--- src/rtl/hazard_ctrl_pkg.sv ---
// Shared definitions for the hazard controller: FSM states, forward selects, counter width.
package hazard_ctrl_pkg;

  typedef enum logic [1:0] {
    ST_RUN   = 2'b00,
    ST_WAIT  = 2'b01,
    ST_ERROR = 2'b10
  } state_e;

  localparam logic [1:0] FWD_RF  = 2'b00;
  localparam logic [1:0] FWD_WB  = 2'b01;
  localparam logic [1:0] FWD_MEM = 2'b10;

  localparam int CNT_W = 16;
  localparam logic [CNT_W-1:0] CNT_MAX = '1;

  // Statistics counters stick at all-ones instead of wrapping back to zero.
  function automatic logic [CNT_W-1:0] satInc(input logic [CNT_W-1:0] value);
    return (value == CNT_MAX) ? value : value + CNT_W'(1);
  endfunction

endpackage

--- src/rtl/hazard_ctrl_fwd.sv ---
// fwd_unit: picks the bypass source for one execute-stage operand.
module fwd_unit
  import hazard_ctrl_pkg::*;
(
  input  logic [4:0] rsE_i,
  input  logic [4:0] rdM_i,
  input  logic [4:0] rdW_i,
  input  logic       regWriteM_i,
  input  logic       regWriteW_i,
  output logic [1:0] fwdSel_o
);

  // The memory stage holds the younger result, so it wins over writeback; x0 is never bypassed.
  always_comb begin
    fwdSel_o = FWD_RF;
    if (regWriteM_i && (rdM_i != 5'd0) && (rdM_i == rsE_i)) begin
      fwdSel_o = FWD_MEM;
    end else if (regWriteW_i && (rdW_i != 5'd0) && (rdW_i == rsE_i)) begin
      fwdSel_o = FWD_WB;
    end
  end

endmodule

--- src/rtl/hazard_ctrl.sv ---
// hazard_ctrl: operand forwarding, stall/flush priority, data-memory wait supervision and event counters.
module hazard_ctrl
  import hazard_ctrl_pkg::*;
#(
  parameter int TIMEOUT = 255
) (
  input  logic             clk,
  input  logic             rst_n,
  input  logic [4:0]       Rs1D,
  input  logic [4:0]       Rs2D,
  input  logic [4:0]       Rs1E,
  input  logic [4:0]       Rs2E,
  input  logic [4:0]       RdE,
  input  logic [4:0]       RdM,
  input  logic [4:0]       RdW,
  input  logic             RegWriteM,
  input  logic             RegWriteW,
  input  logic             LoadE,
  input  logic             PCSrcE,
  input  logic             MemAccessM,
  input  logic             dmem_ready,
  output logic [1:0]       ForwardAE,
  output logic [1:0]       ForwardBE,
  output logic             StallF,
  output logic             StallD,
  output logic             StallE,
  output logic             StallM,
  output logic             FlushD,
  output logic             FlushE,
  output logic [CNT_W-1:0] stall_cnt,
  output logic [CNT_W-1:0] flush_cnt,
  output logic             mem_timeout
);

  localparam logic [7:0] TimeoutCnt = 8'(TIMEOUT);

  state_e           state_q;
  logic [7:0]       waitCnt_q;
  logic             memTimeout_q;
  logic [CNT_W-1:0] stallCnt_q;
  logic [CNT_W-1:0] stallCnt_d;
  logic [CNT_W-1:0] flushCnt_q;
  logic [CNT_W-1:0] flushCnt_d;
  logic [1:0]       fwdA;
  logic [1:0]       fwdB;
  logic             memStall;
  logic             lwStall;

  fwd_unit u_fwdA (
    .rsE_i       (Rs1E),
    .rdM_i       (RdM),
    .rdW_i       (RdW),
    .regWriteM_i (RegWriteM),
    .regWriteW_i (RegWriteW),
    .fwdSel_o    (fwdA)
  );

  fwd_unit u_fwdB (
    .rsE_i       (Rs2E),
    .rdM_i       (RdM),
    .rdW_i       (RdW),
    .regWriteM_i (RegWriteM),
    .regWriteW_i (RegWriteW),
    .fwdSel_o    (fwdB)
  );

  // Forward selects fall back to the register file while reset is held.
  always_comb begin
    ForwardAE = FWD_RF;
    ForwardBE = FWD_RF;
    if (rst_n) begin
      ForwardAE = fwdA;
      ForwardBE = fwdB;
    end
  end

  // Raw hazard conditions; a stuck memory (ERROR) keeps the whole pipe frozen.
  always_comb begin
    lwStall  = LoadE && (RdE != 5'd0) && ((RdE == Rs1D) || (RdE == Rs2D));
    memStall = (MemAccessM && !dmem_ready) || (state_q == ST_ERROR);
  end

  // Priority resolve: memory wait freezes everything, a taken branch squashes, load-use bubbles.
  always_comb begin
    StallF = 1'b0;
    StallD = 1'b0;
    StallE = 1'b0;
    StallM = 1'b0;
    FlushD = 1'b0;
    FlushE = 1'b0;
    if (rst_n) begin
      if (memStall) begin
        StallF = 1'b1;
        StallD = 1'b1;
        StallE = 1'b1;
        StallM = 1'b1;
      end else if (PCSrcE) begin
        FlushD = 1'b1;
        FlushE = 1'b1;
      end else if (lwStall) begin
        StallF = 1'b1;
        StallD = 1'b1;
        FlushE = 1'b1;
      end
    end
  end

  // Memory wait supervisor: counts WAIT cycles, readiness on the last allowed cycle still returns to RUN.
  always_ff @(posedge clk or negedge rst_n) begin
    if (!rst_n) begin
      state_q      <= ST_RUN;
      waitCnt_q    <= 8'd0;
      memTimeout_q <= 1'b0;
    end else begin
      case (state_q)
        ST_RUN: begin
          if (MemAccessM && !dmem_ready) begin
            state_q   <= ST_WAIT;
            waitCnt_q <= 8'd1;
          end
        end
        ST_WAIT: begin
          if (dmem_ready) begin
            state_q <= ST_RUN;
          end else begin
            waitCnt_q <= waitCnt_q + 8'd1;
            if (waitCnt_q == TimeoutCnt) begin
              state_q      <= ST_ERROR;
              memTimeout_q <= 1'b1;
            end
          end
        end
        ST_ERROR: begin
          memTimeout_q <= 1'b1;
        end
        default: begin
          state_q <= ST_RUN;
        end
      endcase
    end
  end

  // Next values for the saturating event counters.
  always_comb begin
    stallCnt_d = stallCnt_q;
    flushCnt_d = flushCnt_q;
    if (StallF) begin
      stallCnt_d = satInc(stallCnt_q);
    end
    if (FlushD || FlushE) begin
      flushCnt_d = satInc(flushCnt_q);
    end
  end

  // Event counter registers.
  always_ff @(posedge clk or negedge rst_n) begin
    if (!rst_n) begin
      stallCnt_q <= '0;
      flushCnt_q <= '0;
    end else begin
      stallCnt_q <= stallCnt_d;
      flushCnt_q <= flushCnt_d;
    end
  end

  assign stall_cnt   = stallCnt_q;
  assign flush_cnt   = flushCnt_q;
  assign mem_timeout = memTimeout_q;

endmodule

--- config.mk ---
export PLATFORM = ihp-sg13g2
export DESIGN_NAME = hazard_ctrl
export DESIGN_NICKNAME = d
export VERILOG_FILES = /design/src/rtl/hazard_ctrl_pkg.sv /design/src/rtl/hazard_ctrl_fwd.sv /design/src/rtl/hazard_ctrl.sv
export SDC_FILE = /design/constraint.sdc
export NUM_CORES = 1
export LEC_CHECK = 0
export BUFFER_PORTS_ARGS = -buffer_cell sg13g2_buf_4
export CELL_PAD_IN_SITES_DETAIL_PLACEMENT = 1
export CELL_PAD_IN_SITES_GLOBAL_PLACEMENT = 2
export CORE_ASPECT_RATIO = 1.4
export CORE_UTILIZATION = 25
export DETAILED_ROUTE_END_ITERATION = 8
export PLACE_DENSITY_LB_ADDON = 0.05
export SLEW_MARGIN = 20
export SYNTH_ARGS = -nofsm -noshare
export SYNTH_HDL_FRONTEND = slang
export SYNTH_SLANG_ARGS = --single-unit
--- constraint.sdc ---
create_clock -name clk -period 1.8 [get_ports clk]
set_clock_uncertainty 0.1 [all_clocks]
set_input_delay 0.36 -clock clk [delete_from_list [all_inputs] [get_ports clk]]
set_output_delay 0.36 -clock clk [all_outputs]
set_load 0.005 [all_outputs]
After elaboration in Yosys (flattened, before gate mapping)
Cells that the tools add are included.

word-level totals
  latch bits = 0
  flip-flop bits (word level) = 43
  word-level logic and storage cells = 78
  bits of input ports = 43
  bits in writable memories = 0
  memories kept = 0
  memory bits (read-only) = 0

operators by class
  reductions and logical operators = 24
  shift-type cells = 0
  divide/modulo/power cells = 0
  add/subtract/negate cells = 3
  equality and inequality tests = 15
  bitwise operators = 3
  multipliers = 0
  order comparisons = 0
  multiplexer cells = 28

operators with widths
  kind                                                                    count
  16-bit by 1-bit adder with 16-bit output (second input constant)        2
  16-bit equality test (second input constant)                            2
  5-bit equality test                                                     6
  1-bit two-way mux                                                       16
  8-bit two-way mux                                                       2
  8-bit one-hot mux with 2 select lines                                   1
  5-bit nonzero test                                                      3
  2-bit two-way mux                                                       7
  1-bit logical AND                                                       9
  3-bit AND reduction                                                     3
  8-bit by 1-bit adder with 8-bit output (second input constant)          1
  8-bit equality test (second input constant)                             1
  2-bit != test (second input constant)                                   3
  2-bit one-hot mux with 3 select lines                                   1
  2-bit AND reduction                                                     2
  2-bit nonzero test                                                      2
  1-bit logical OR                                                        3
  3-bit != test (second input constant)                                   1
  1-bit NOT                                                               3
  2-bit by 1-bit equality test with 1-bit output (second input constant)  1
  2-bit equality test (second input constant)                             1
  2-bit logical NOT                                                       1
  1-bit one-hot mux with 2 select lines                                   1
  1-bit logical NOT                                                       1

Depth between registers and ports, before layout
Gate-level depths: netlist (run 1).

  word-level depth = 9
  mapped depth = 9

Cells and area by module
A second synthesis (run 1) with hierarchy kept.

unflattened totals
  cell total of the unflattened synthesis = 285
  area total of the unflattened synthesis = 4728.0 µm²

modules (own cells, without submodules)
  module       cells each  seq. area each (µm²)  times used  area each (µm²)
  hazard_ctrl  245         2106.5                1           4212.7
  fwd_unit     20          0.0                   2           257.6

Worst setup path before layout (run 1)
No wires, ideal clock.

  path kind = in2out
  start = input RdE[4]
  end = output FlushE
  setup slack = 0.349 ns
  required time = 1.340 ns
  arrival = 0.991 ns
  path buffers = 1
  stages = 6
  cells stage by stage = xor2_1 > nor3_2 > a22oi_1 > o21ai_1 > buf_2 > and2_1

between the ends
  longest elaborated chain between the ends = 7

RTL lines
  element                                                           RTL line            source
  start: declaration                                                hazard_ctrl.sv:13   input logic [4:0] RdE,
  5-bit equality test / 5-bit nonzero test (equally long branches)  hazard_ctrl.sv:79   lwStall = LoadE && (RdE != 5'd0) && ((RdE == Rs1D) || (RdE == Rs2D));
  1-bit logical OR / 1-bit logical AND (equally long branches)      hazard_ctrl.sv:79
  1-bit logical AND *                                               hazard_ctrl.sv:79
  1-bit two-way mux *                                               hazard_ctrl.sv:100  end else if (lwStall) begin
  1-bit two-way mux *                                               hazard_ctrl.sv:97   end else if (PCSrcE) begin
  1-bit two-way mux *                                               hazard_ctrl.sv:92   if (memStall) begin
  1-bit two-way mux *                                               hazard_ctrl.sv:91   if (rst_n) begin
  end: declaration                                                  hazard_ctrl.sv:29   output logic FlushE,

Every way passes the cells marked *; elsewhere a longest branch is shown, timed or not.

Worst setup path after layout (run 1)
Ends and elaborated chain as after synthesis.

==> qor.csv, run 1 <==
metric;value;unit
post-route-period-util;93.4;%
dieWidth;148;um
drv_fanout;0;
synth_comb_area_leader;simple AND/OR/NAND/NOR gates;
synth_compound_area_share;4.23;%
synth_top_area_share;46.8;%
synth_area_leaders;dfrbpq_1 (47%), xor2_1 (11%), xnor2_1 (9.4%);
yosysMostFrequentCell;dfrbpq_1;
multiInputGateArea;0.00229;mm2
initial_core_util;25.7;%
cts_buffer_depth;2;
netlist_instances;260;
post-dp-hpwl;8830;um
sw_frac_of_total;20.2;%
cts_buffers;9;
vias;2106;
cp.required;1340;ps
synth.area.mux_share;1.21;%
power_frac_comb;15.5;%
synth_top_area_cell;dfrbpq_1;
netlist_area;0.00450;mm2
avgViaCountPerCell;5.71;
core;0.0175;mm2
hold_viol;0;
register_area;0.00211;mm2
clock_power_share;24.2;%
die_y;194;um
tns;0;ps
synthToLayoutAreaGrowth;34.0;%
synth-seq-cells;43;
cts_hold_buffers;0;
drtIter0Drc;73;
num_antenna_cells;0;
max_slew_margin;87.7;%
max-vdd-ir-drop;7.19;mV
finalCriticalPeriod;1680;ps
synth_cell_types;27;
tapCellCount;0;
fmax;595;MHz
io_buffers;85;
cp.arrival;1220;ps
placed_cells;355;
clock_latency;180;ps
worstHoldPathType;register to register;
wire_per_inst;28.9;um
grt_overflow;0;
yosysSeqAreaShare;46.8;%
status;completed;
cp_max_fo;3;
fin_cells;369;
p_seq_share;60.3;%
drc_errors;0;
routed_wl;10700;um
utilization;34.5;%
use_metal4;0;%
antenna_found_initial;0;
fillers;1239;
internal_power;2.11;mW
cts-root-buf;buf_8;
cts_resized;0;
drive_gt1_share;26.6;%
nets;409;
grt_usage;5.28;%
first_pass_iters;4;
p_leak;726;nW
drv_cap;0;
clk_pin_slew;30;ps
crit_path_end_kind;primary output;
drt.antenna.violating_nets;0;
ys.flop_type;dfrbpq_1;
synth_commonest_cells;dfrbpq_1 (43), xor2_1 (34), xnor2_1 (29);
io_pins;86;
dieArea;0.0287;mm2
cts.sinks;43;
cts_tree;done;
cts_htree_levels;3;
critPathKind;primary input to primary output;
synth_xor_area_share;20.3;%
grt_pass1_vias;2304;
place_congestion;0.537;
grt.busiest_layer;Metal2;
grt_pass1_wl;16200;um
p_per_area;438;mW/mm2
power.switching;0.532;mW
cp-start-kind;primary input;
slew_viol_final;0;
grtUsagemetal3;8.27;%
num_rows;41;
worst_pin_slew;309;ps
synthSimpleGateAreaFrac;25.1;%
finalSetupViolations;0;
syn_area_per_cell;17.3;um2
synthesis.nets;303;
yosysWarnings;1;
global_route.usage.metal2;13.4;%
rsz0062_at_grt;no;
post_cts.repair.setup_buffers;0;
grt_max_degree;9;
sequential cells by signal, summed over array words and instances, names as in the netlist:
name         count
mem_timeout      1
waitCnt_q        8
stall_cnt       16
flush_cnt       16
state_q          2
worst paths after layout:
| kind | endpoint | start | cells after the start | slack (ps) |
|---|---|---|---|---|
| max in group asynchronous | waitCnt_q[6]$_DFFE_PN0P_ | rst_n | 4 | 560 |
| min | flush_cnt[12]$_DFFE_PN0P_ | flush_cnt[12]$_DFFE_PN0P_ | 1 | 200 |
| max | FlushE | RdE[4] | 7 | 120 |
| min reg2reg | flush_cnt[12]$_DFFE_PN0P_ | flush_cnt[12]$_DFFE_PN0P_ | 1 | 200 |
| max reg2reg | flush_cnt[8]$_DFFE_PN0P_ | flush_cnt[0]$_DFFE_PN0P_ | 6 | 280 |
| min in group asynchronous | stall_cnt[0]$_DFFE_PN0P_ | rst_n | 2 | 470 |
worst max-delay path: stages:
cell and delay, ps:
buf_4 70, xor2_1 110, nor3_2 110, a22oi_1 100, o21ai_1 240, and2_1 150, buf_4 90
kinds of logic after synthesis:
group	count (synthesis)
AOI/OAI and AO/OA	20
muxes	3
buffers and inverters	13
and+or+nand+nor	118
xor gates and xnor gates	63
DFF	43
stage by stage:
| step | hold slack [ps] | power, mW | setup slack, ps | area, um2 |
|---|---|---|---|---|
| 2_1_floorplan | 172 | 1.75 | 349 | 4500 |
| 3_3_place_gp | 197 | 2.03 | 70.8 | 5790 |
| 3_5_place_dp | 197 | 2.03 | 98.0 | 5790 |
| 4_1_cts | 207 | 2.68 | 92.5 | 6030 |
| 5_1_grt | 215 | 2.76 | 30.1 | 6030 |
| 6_report | 197 | 2.64 | 119 | 6030 |
placed cells by master (no fill, tap or decap), drive strengths merged, types with 2 or more instances in the layout:
| cell | n |
|---|---|
| and2 | 12 |
| dfrbpq | 43 |
| nand2 | 18 |
| a21o | 2 |
| and4 | 5 |
| inv | 12 |
| or2 | 2 |
| nand4 | 17 |
| a21oi | 7 |
| nand3 | 20 |
| buf | 110 |
| nor3 | 6 |
| and3 | 3 |
| o21ai | 10 |
| or4 | 3 |
| xor2 | 34 |
| nor2 | 15 |
| nand2b | 8 |
| nand3b | 2 |
| mux2 | 3 |
| nor4 | 6 |
| xnor2 | 29 |
area by class of cell:
| class | count | area share, % |
|---|---|---|
| Clock buffer | 9 | 3.52 |
| Clock inverter | 5 | 0.452 |
| Inverter | 7 | 0.632 |
| Multi-Input combinational cell | 204 | 38.0 |
| Sequential cell | 43 | 35.0 |
| Timing Repair Buffer | 101 | 22.5 |
power by group through the flow:
stage / sequential (mW) / clock [mW] / combinational [mW]
2_1_floorplan: 1.57 / 0 / 0.173
3_3_place_gp: 1.61 / 0 / 0.420
3_5_place_dp: 1.61 / 0 / 0.419
4_1_cts: 1.59 / 0.663 / 0.421
5_1_grt: 1.61 / 0.702 / 0.454
6_report: 1.59 / 0.639 / 0.409
metal layers:
metal / routed length, um / part of all wire, %
Metal5: 0 / 0
Metal4: 26 / 0.24
Metal3: 4910 / 46
Metal2: 5730 / 54
No activity file was read; power rests on OpenSTA's default activity.
==> run 2, diff against run 1 <==
- CELL_PAD_IN_SITES_DETAIL_PLACEMENT: 1 -> unset
- CELL_PAD_IN_SITES_GLOBAL_PLACEMENT: 2 -> unset
- SYNTH_HIERARCHICAL: unset -> 1
==> qor.csv, run 2 <==
metric;value;unit;change
internal_power;1.94;mW;-7.8%
num_antenna_cells;0;;unchanged
syn_area_per_cell;16.6;um2;-4.1%
finalSetupViolations;0;;unchanged
final_cell_mix;buf_4 (85), dfrbpq_1 (43), xnor2_1 (27);;
hold_path_startpoint;stall_cnt[3]$_DFFE_PN0P_;;
max-vdd-ir-drop;2.58;mV;-64%
antenna_found_initial;0;;unchanged
worst_pin_slew;243;ps;-65.1 ps
initial_core_util;25.7;%;about the same
drt.antenna.violating_nets;0;;unchanged
synth-seq-cells;43;;unchanged
reg2reg_to;stall_cnt[8]$_DFFE_PN0P_;;
drt-metal2-wl;5540;um;-3.3%
path_delay_family;buffers and inverters;;
io_pins;86;;unchanged
cts_resized;0;;unchanged
cp_slowest_cell;a22oi_1;;
worstHoldPathType;register to register;;
drive_gt1_share;28.0;%;+1.5 points
placed_cells;375;;+5.6%
first_pass_iters;4;;unchanged
crit_path_end_kind;primary output;;
clock_latency;180;ps;about the same
max_slew_margin;90.3;%;+2.6 points
ys.flop_type;dfrbpq_1;;
cp.required;1340;ps;about the same
drc_errors;0;;unchanged
power.switching;0.424;mW;-20%
cts-root-buf;buf_8;;
cp-start-kind;primary input;;
grt_pass1_vias;2499;;+8.5%
fmax;596;MHz;+0.14%
clock_power_share;26.9;%;+2.7 points
reg2reg_depth;8;;+2
fin_cells;389;;+5.4%
p_per_area;380;mW/mm2;-13%
rsz0062_at_grt;no;;
cp_common_cell;buf_4;;
netlist_area;0.00473;mm2;+5.1%
finalCriticalPeriod;1680;ps;-2.32 ps
cts.sinks;43;;unchanged
wire_per_inst;28.1;um;-2.9%
timing.rr.start;stall_cnt[2]$_DFFE_PN0P_;;
dieArea;0.0299;mm2;+4.0%
post-dp-hpwl;8820;um;about the same
die_y;198;um;+2.1%
post-route-period-util;93.3;%;-0.13 points
synthesis.nets;328;;+8.3%
yosysSeqAreaShare;44.6;%;-2.3 points
cts_buffer_depth;2;;unchanged
drv_fanout;0;;unchanged
p_seq_share;60.7;%;+0.4 points
cpPeakStageDelay;140;ps;-100 ps
vias;2237;;+6.2%
avgViaCountPerCell;5.75;;+0.76%
yosysWarnings;5;;+4
p_leak;792;nW;+9.1%
reg2reg_slack;190;ps;-90 ps
hold_viol;0;;unchanged
slew_viol_final;0;;unchanged
core;0.0184;mm2;+5.1%
cp_max_fo;5;;+2
synth_commonest_cells;dfrbpq_1 (43), xnor2_1 (27), xor2_1 (23);;
yosysMostFrequentCell;dfrbpq_1;;
critPathKind;primary input to primary output;;
status;completed;;
nets;429;;+4.9%
cp.arrival;1220;ps;about the same
final_common_cell;buf_4;;
synth_top_area_share;44.6;%;-2.3 points
synth_area_leaders;dfrbpq_1 (45%), xnor2_1 (8.3%), xor2_1 (7.1%);;
cts_tree;done;;
netlist_instances;285;;+9.6%
grt_overflow;0;;unchanged
tapCellCount;0;;unchanged
routed_wl;10900;um;+2.3%
metal3WireLength;5320;um;+8.4%
tns;0;ps;unchanged
synth_cell_types;30;;+11%
place_congestion;0.555;;+3.3%
synth_top_area_cell;dfrbpq_1;;
synthToLayoutAreaGrowth;31.8;%;
grt_pass1_wl;17100;um;+5.4%
cts_hold_buffers;0;;unchanged
cts_buffers;9;;unchanged
dieWidth;151;um;+1.9%
grt_usage;5.20;%;-0.084 points
hold_end;stall_cnt[3]$_DFFE_PN0P_;;
io_buffers;85;;unchanged
clk_pin_slew;30;ps;about the same
dr_wl_metal4;53;um;+100%
grt_max_degree;9;;unchanged
holdWs;196;ps;-0.898 ps
num_rows;42;;+2.4%
post_cts.repair.setup_buffers;0;;unchanged
sw_frac_of_total;17.9;%;-2.3 points
drv_cap;0;;unchanged
cts_htree_levels;3;;unchanged
path_cells;buf_4, xor2_1, nor3_1, a22oi_1, o21ai_1, buf_2, and2_1, buf_4;;
power_frac_comb;12.4;%;-3.1 points
drtIter0Drc;125;;+71%
crit_buf_inv;3;;+1
holdPathStages;1;;unchanged
[run 2: changes by cell type after synthesis, moves of 6 or more]
cell / before / now
and2_1: 12 / 18
inv_1: 7 / 13
a22oi_1: 1 / 8
nor2_1: 15 / 8
xor2_1: 34 / 23
[run 2: stage by stage]
step / total power, mW / util, % / setup slack (ps) / instance area, um2
after global placement: 1.75 / 32.6 / 98.1 / 5990
after floorplan: 1.54 / - / 235 / 4730
after global routing: 2.47 / 33.9 / 5.19 / 6230
after CTS: 2.40 / 33.9 / 102 / 6230
final: 2.37 / 33.9 / 121 / 6230
after detailed placement: 1.75 / 32.6 / 107 / 5990
[run 2: how the worst max path moves through the flow]
stage / end / cells past startpoint / start / slack [ps]
floorplan: StallF / 7 / RdE[0] / 240
global placement: FlushE / 8 / RdE[2] / 100
detailed placement: FlushE / 8 / RdE[2] / 110
CTS: FlushE / 8 / RdE[2] / 100
global route: FlushE / 8 / RdE[2] / 5
finish: FlushE / 8 / RdE[2] / 120
[run 2: logic make-up after synthesis]
logic type,after synthesis,synth area share (%)
buffers and inverters,27,4.26
AO/OA/AOI/OAI,28,5.98
AND/OR/NAND/NOR,132,27.9
flip-flops,43,44.6
multiplexers,5,1.92
XOR/XNOR,50,15.4
[run 2: routing by layer]
| metal | GRT usage [%] | vias to the layer above | share of wire [%] |
|---|---|---|---|
| Metal5 | 0 | - | 0 |
| Metal4 | 0 | 0 | 0.49 |
| Metal3 | 8.69 | 4 | 49 |
| Metal2 | 12.6 | 1009 | 51 |
| Metal1 | - | 1224 | - |
[run 2: power by group through the flow]
stage	Sequential (mW)	Combinational [mW]	Clock [mW]
3_3_place_gp	1.45	0.302	0
6_report	1.44	0.292	0.638
5_1_grt	1.44	0.321	0.702
4_1_cts	1.44	0.302	0.662
3_5_place_dp	1.45	0.300	0
2_1_floorplan	1.43	0.107	0
[run 2: area by class of cell]
| cell class | instances | area [um2] |
|---|---|---|
| clock buffer | 9 | 212 |
| multi-input combinational | 215 | 2420 |
| inverter | 14 | 78.0 |
| sequential | 43 | 2110 |
| fill | 1222 | 12100 |
| timing repair buffer | 103 | 1390 |
| clock inverter | 5 | 27.2 |
==> run 3, diff against run 2 <==
- PLACE_DENSITY: unset -> 0.54
- PLACE_DENSITY_LB_ADDON: 0.05 -> unset
==> qor.csv, run 3 (same netlist as run 2, synthesis figures left out) <==
metric;value;unit;change
drc_errors;0;;unchanged
cp.required;1340;ps;about the same
post-route-period-util;94.5;%;+1.2 points
cts_tree;done;;
nets;431;;+0.47%
num_antenna_cells;0;;unchanged
dieArea;0.0299;mm2;unchanged
max_slew_margin;87.8;%;-2.4 points
vias;2238;;+0.045%
cts.sinks;43;;unchanged
finalSetupViolations;0;;unchanged
power.switching;0.420;mW;-0.80%
drv_cap;0;;unchanged
synthToLayoutAreaGrowth;31.8;%;about the same
sw_frac_of_total;17.8;%;-0.12 points
p_per_area;379;mW/mm2;-0.16%
holdWs;194;ps;-2.24 ps
cts_buffers;9;;unchanged
reg2reg_slack;200;ps;about the same
die_y;198;um;unchanged
grt_pass1_wl;17000;um;-0.84%
cpPeakStageDelay;220;ps;+80 ps
cp_common_cell;buf_4;;
drv_fanout;0;;unchanged
hold_path_startpoint;stall_cnt[3]$_DFFE_PN0P_;;
power_frac_comb;12.7;%;+0.3 points
finalPower;2.36;mW;-0.10%
io_pins;86;;unchanged
cts_hold_buffers;0;;unchanged
cp_max_fo;8;;+3
cts_resized;0;;unchanged
place_congestion;0.593;;+6.8%
utilization;33.9;%;about the same
pre_cts_slack;72.1;ps;-34.8 ps
dieWidth;151;um;unchanged
avgViaCountPerCell;5.72;;-0.47%
cts_htree_levels;3;;unchanged
antenna_found_initial;0;;unchanged
post-dp-hpwl;9080;um;+2.8%
internal_power;1.94;mW;about the same
crit_path_end_kind;primary output;;
clock_power_share;26.7;%;-0.2 points
max-vdd-ir-drop;5.00;mV;+93%
cts-root-buf;buf_8;;
setup_ws;99.8;ps;-21.3 ps
tns;0;ps;unchanged
final_cell_mix;buf_4 (86), dfrbpq_1 (43), xnor2_1 (27);;
clk_pin_slew;30;ps;about the same
finalCriticalPeriod;1700;ps;+21.3 ps
core;0.0184;mm2;unchanged
p_seq_share;60.6;%;about the same
holdPathStages;1;;unchanged
hold_end;stall_cnt[3]$_DFFE_PN0P_;;
cp.arrival;1240;ps;+20 ps
status;completed;;
drtIter0Drc;114;;-8.8%
worstHoldPathType;register to register;;
fmax;588;MHz;-1.3%
timing.rr.start;stall_cnt[2]$_DFFE_PN0P_;;
initial_core_util;25.7;%;unchanged
clock_latency;170;ps;about the same
reg2reg_depth;8;;unchanged
worst_pin_slew;305;ps;+61.3 ps
cts_buffer_depth;2;;unchanged
grt_overflow;0;;unchanged
hold_viol;0;;unchanged
cp_slowest_cell;or4_1;;
io_buffers;85;;unchanged
post_cts.repair.setup_buffers;0;;unchanged
cp-start-kind;primary input;;
path_cells;buf_4, or4_1, o21ai_1, buf_1, o21ai_1, buf_4, and2_1, buf_4;;
p_leak;795;nW;+0.42%
tapCellCount;0;;unchanged
final_common_cell;buf_4;;
wire_per_inst;28.0;um;about the same
num_rows;42;;unchanged
first_pass_iters;4;;unchanged
drive_gt1_share;27.6;%;-0.40 points
grt_max_degree;9;;unchanged
grt_usage;5.09;%;-0.11 points
drt.antenna.violating_nets;0;;unchanged
slew_viol_final;0;;unchanged
routed_wl;11000;um;+0.44%
critPathKind;primary input to primary output;;
reg2reg_to;stall_cnt[8]$_DFFE_PN0P_;;
grt_pass1_vias;2395;;-4.2%
run 3: changes by cell type in the layout (fill, tap and decap cells not counted), sizes merged:
cell  change
buf       +2
run 3: final cells by class:
cell class,count,area (um2)
fillers,1213,12100
multi-input cells,215,2420
flip-flops and latches,43,2110
repair buffers,105,1390
clock buffers,9,212
inverters,14,78.0
clock inverters,5,27.2
run 3: layer usage:
layer	part of all wire, %	global-route usage (%)	wire length (um)	up-vias
Metal2	56	13.4	6190	986
Metal4	0.60	0	66	0
Metal1	-	-	-	1235
Metal3	43	7.72	4710	17
Metal5	0	0	0	-
run 3: worst max-delay path by stage:
stage / slack, ps / depth (start not counted) / end / start
after global placement: 30 / 7 / StallF / RdE[0]
after detailed placement: 70 / 7 / StallD / RdE[0]
after CTS: 60 / 7 / StallD / RdE[0]
after floorplan: 240 / 7 / StallF / RdE[0]
final: 100 / 8 / FlushE / RdE[0]
after global routing: -2 / 8 / FlushE / RdE[0]
run 3: power groups by stage:
stage | Clock (mW) | Sequential [mW] | Combinational (mW)
after floorplan | 0 | 1.43 | 0.107
after global placement | 0 | 1.44 | 0.304
after detailed placement | 0 | 1.45 | 0.307
after CTS | 0.650 | 1.43 | 0.308
after global routing | 0.691 | 1.44 | 0.328
final | 0.631 | 1.43 | 0.301
run 3: metrics by stage:
step	std cells	instance area (um2)
floorplan	285	4730
global placement	376	5990
detailed placement	376	5990
CTS	390	6230
global route	391	6230
finish	391	6230
run 3: worst max-delay path: cells and delay by family:
kind | cells | cell delay, ps
AO/OA/AOI/OAI | 2 | 230
AND/OR/NAND/NOR | 2 | 300
buffers and inverters | 4 | 350
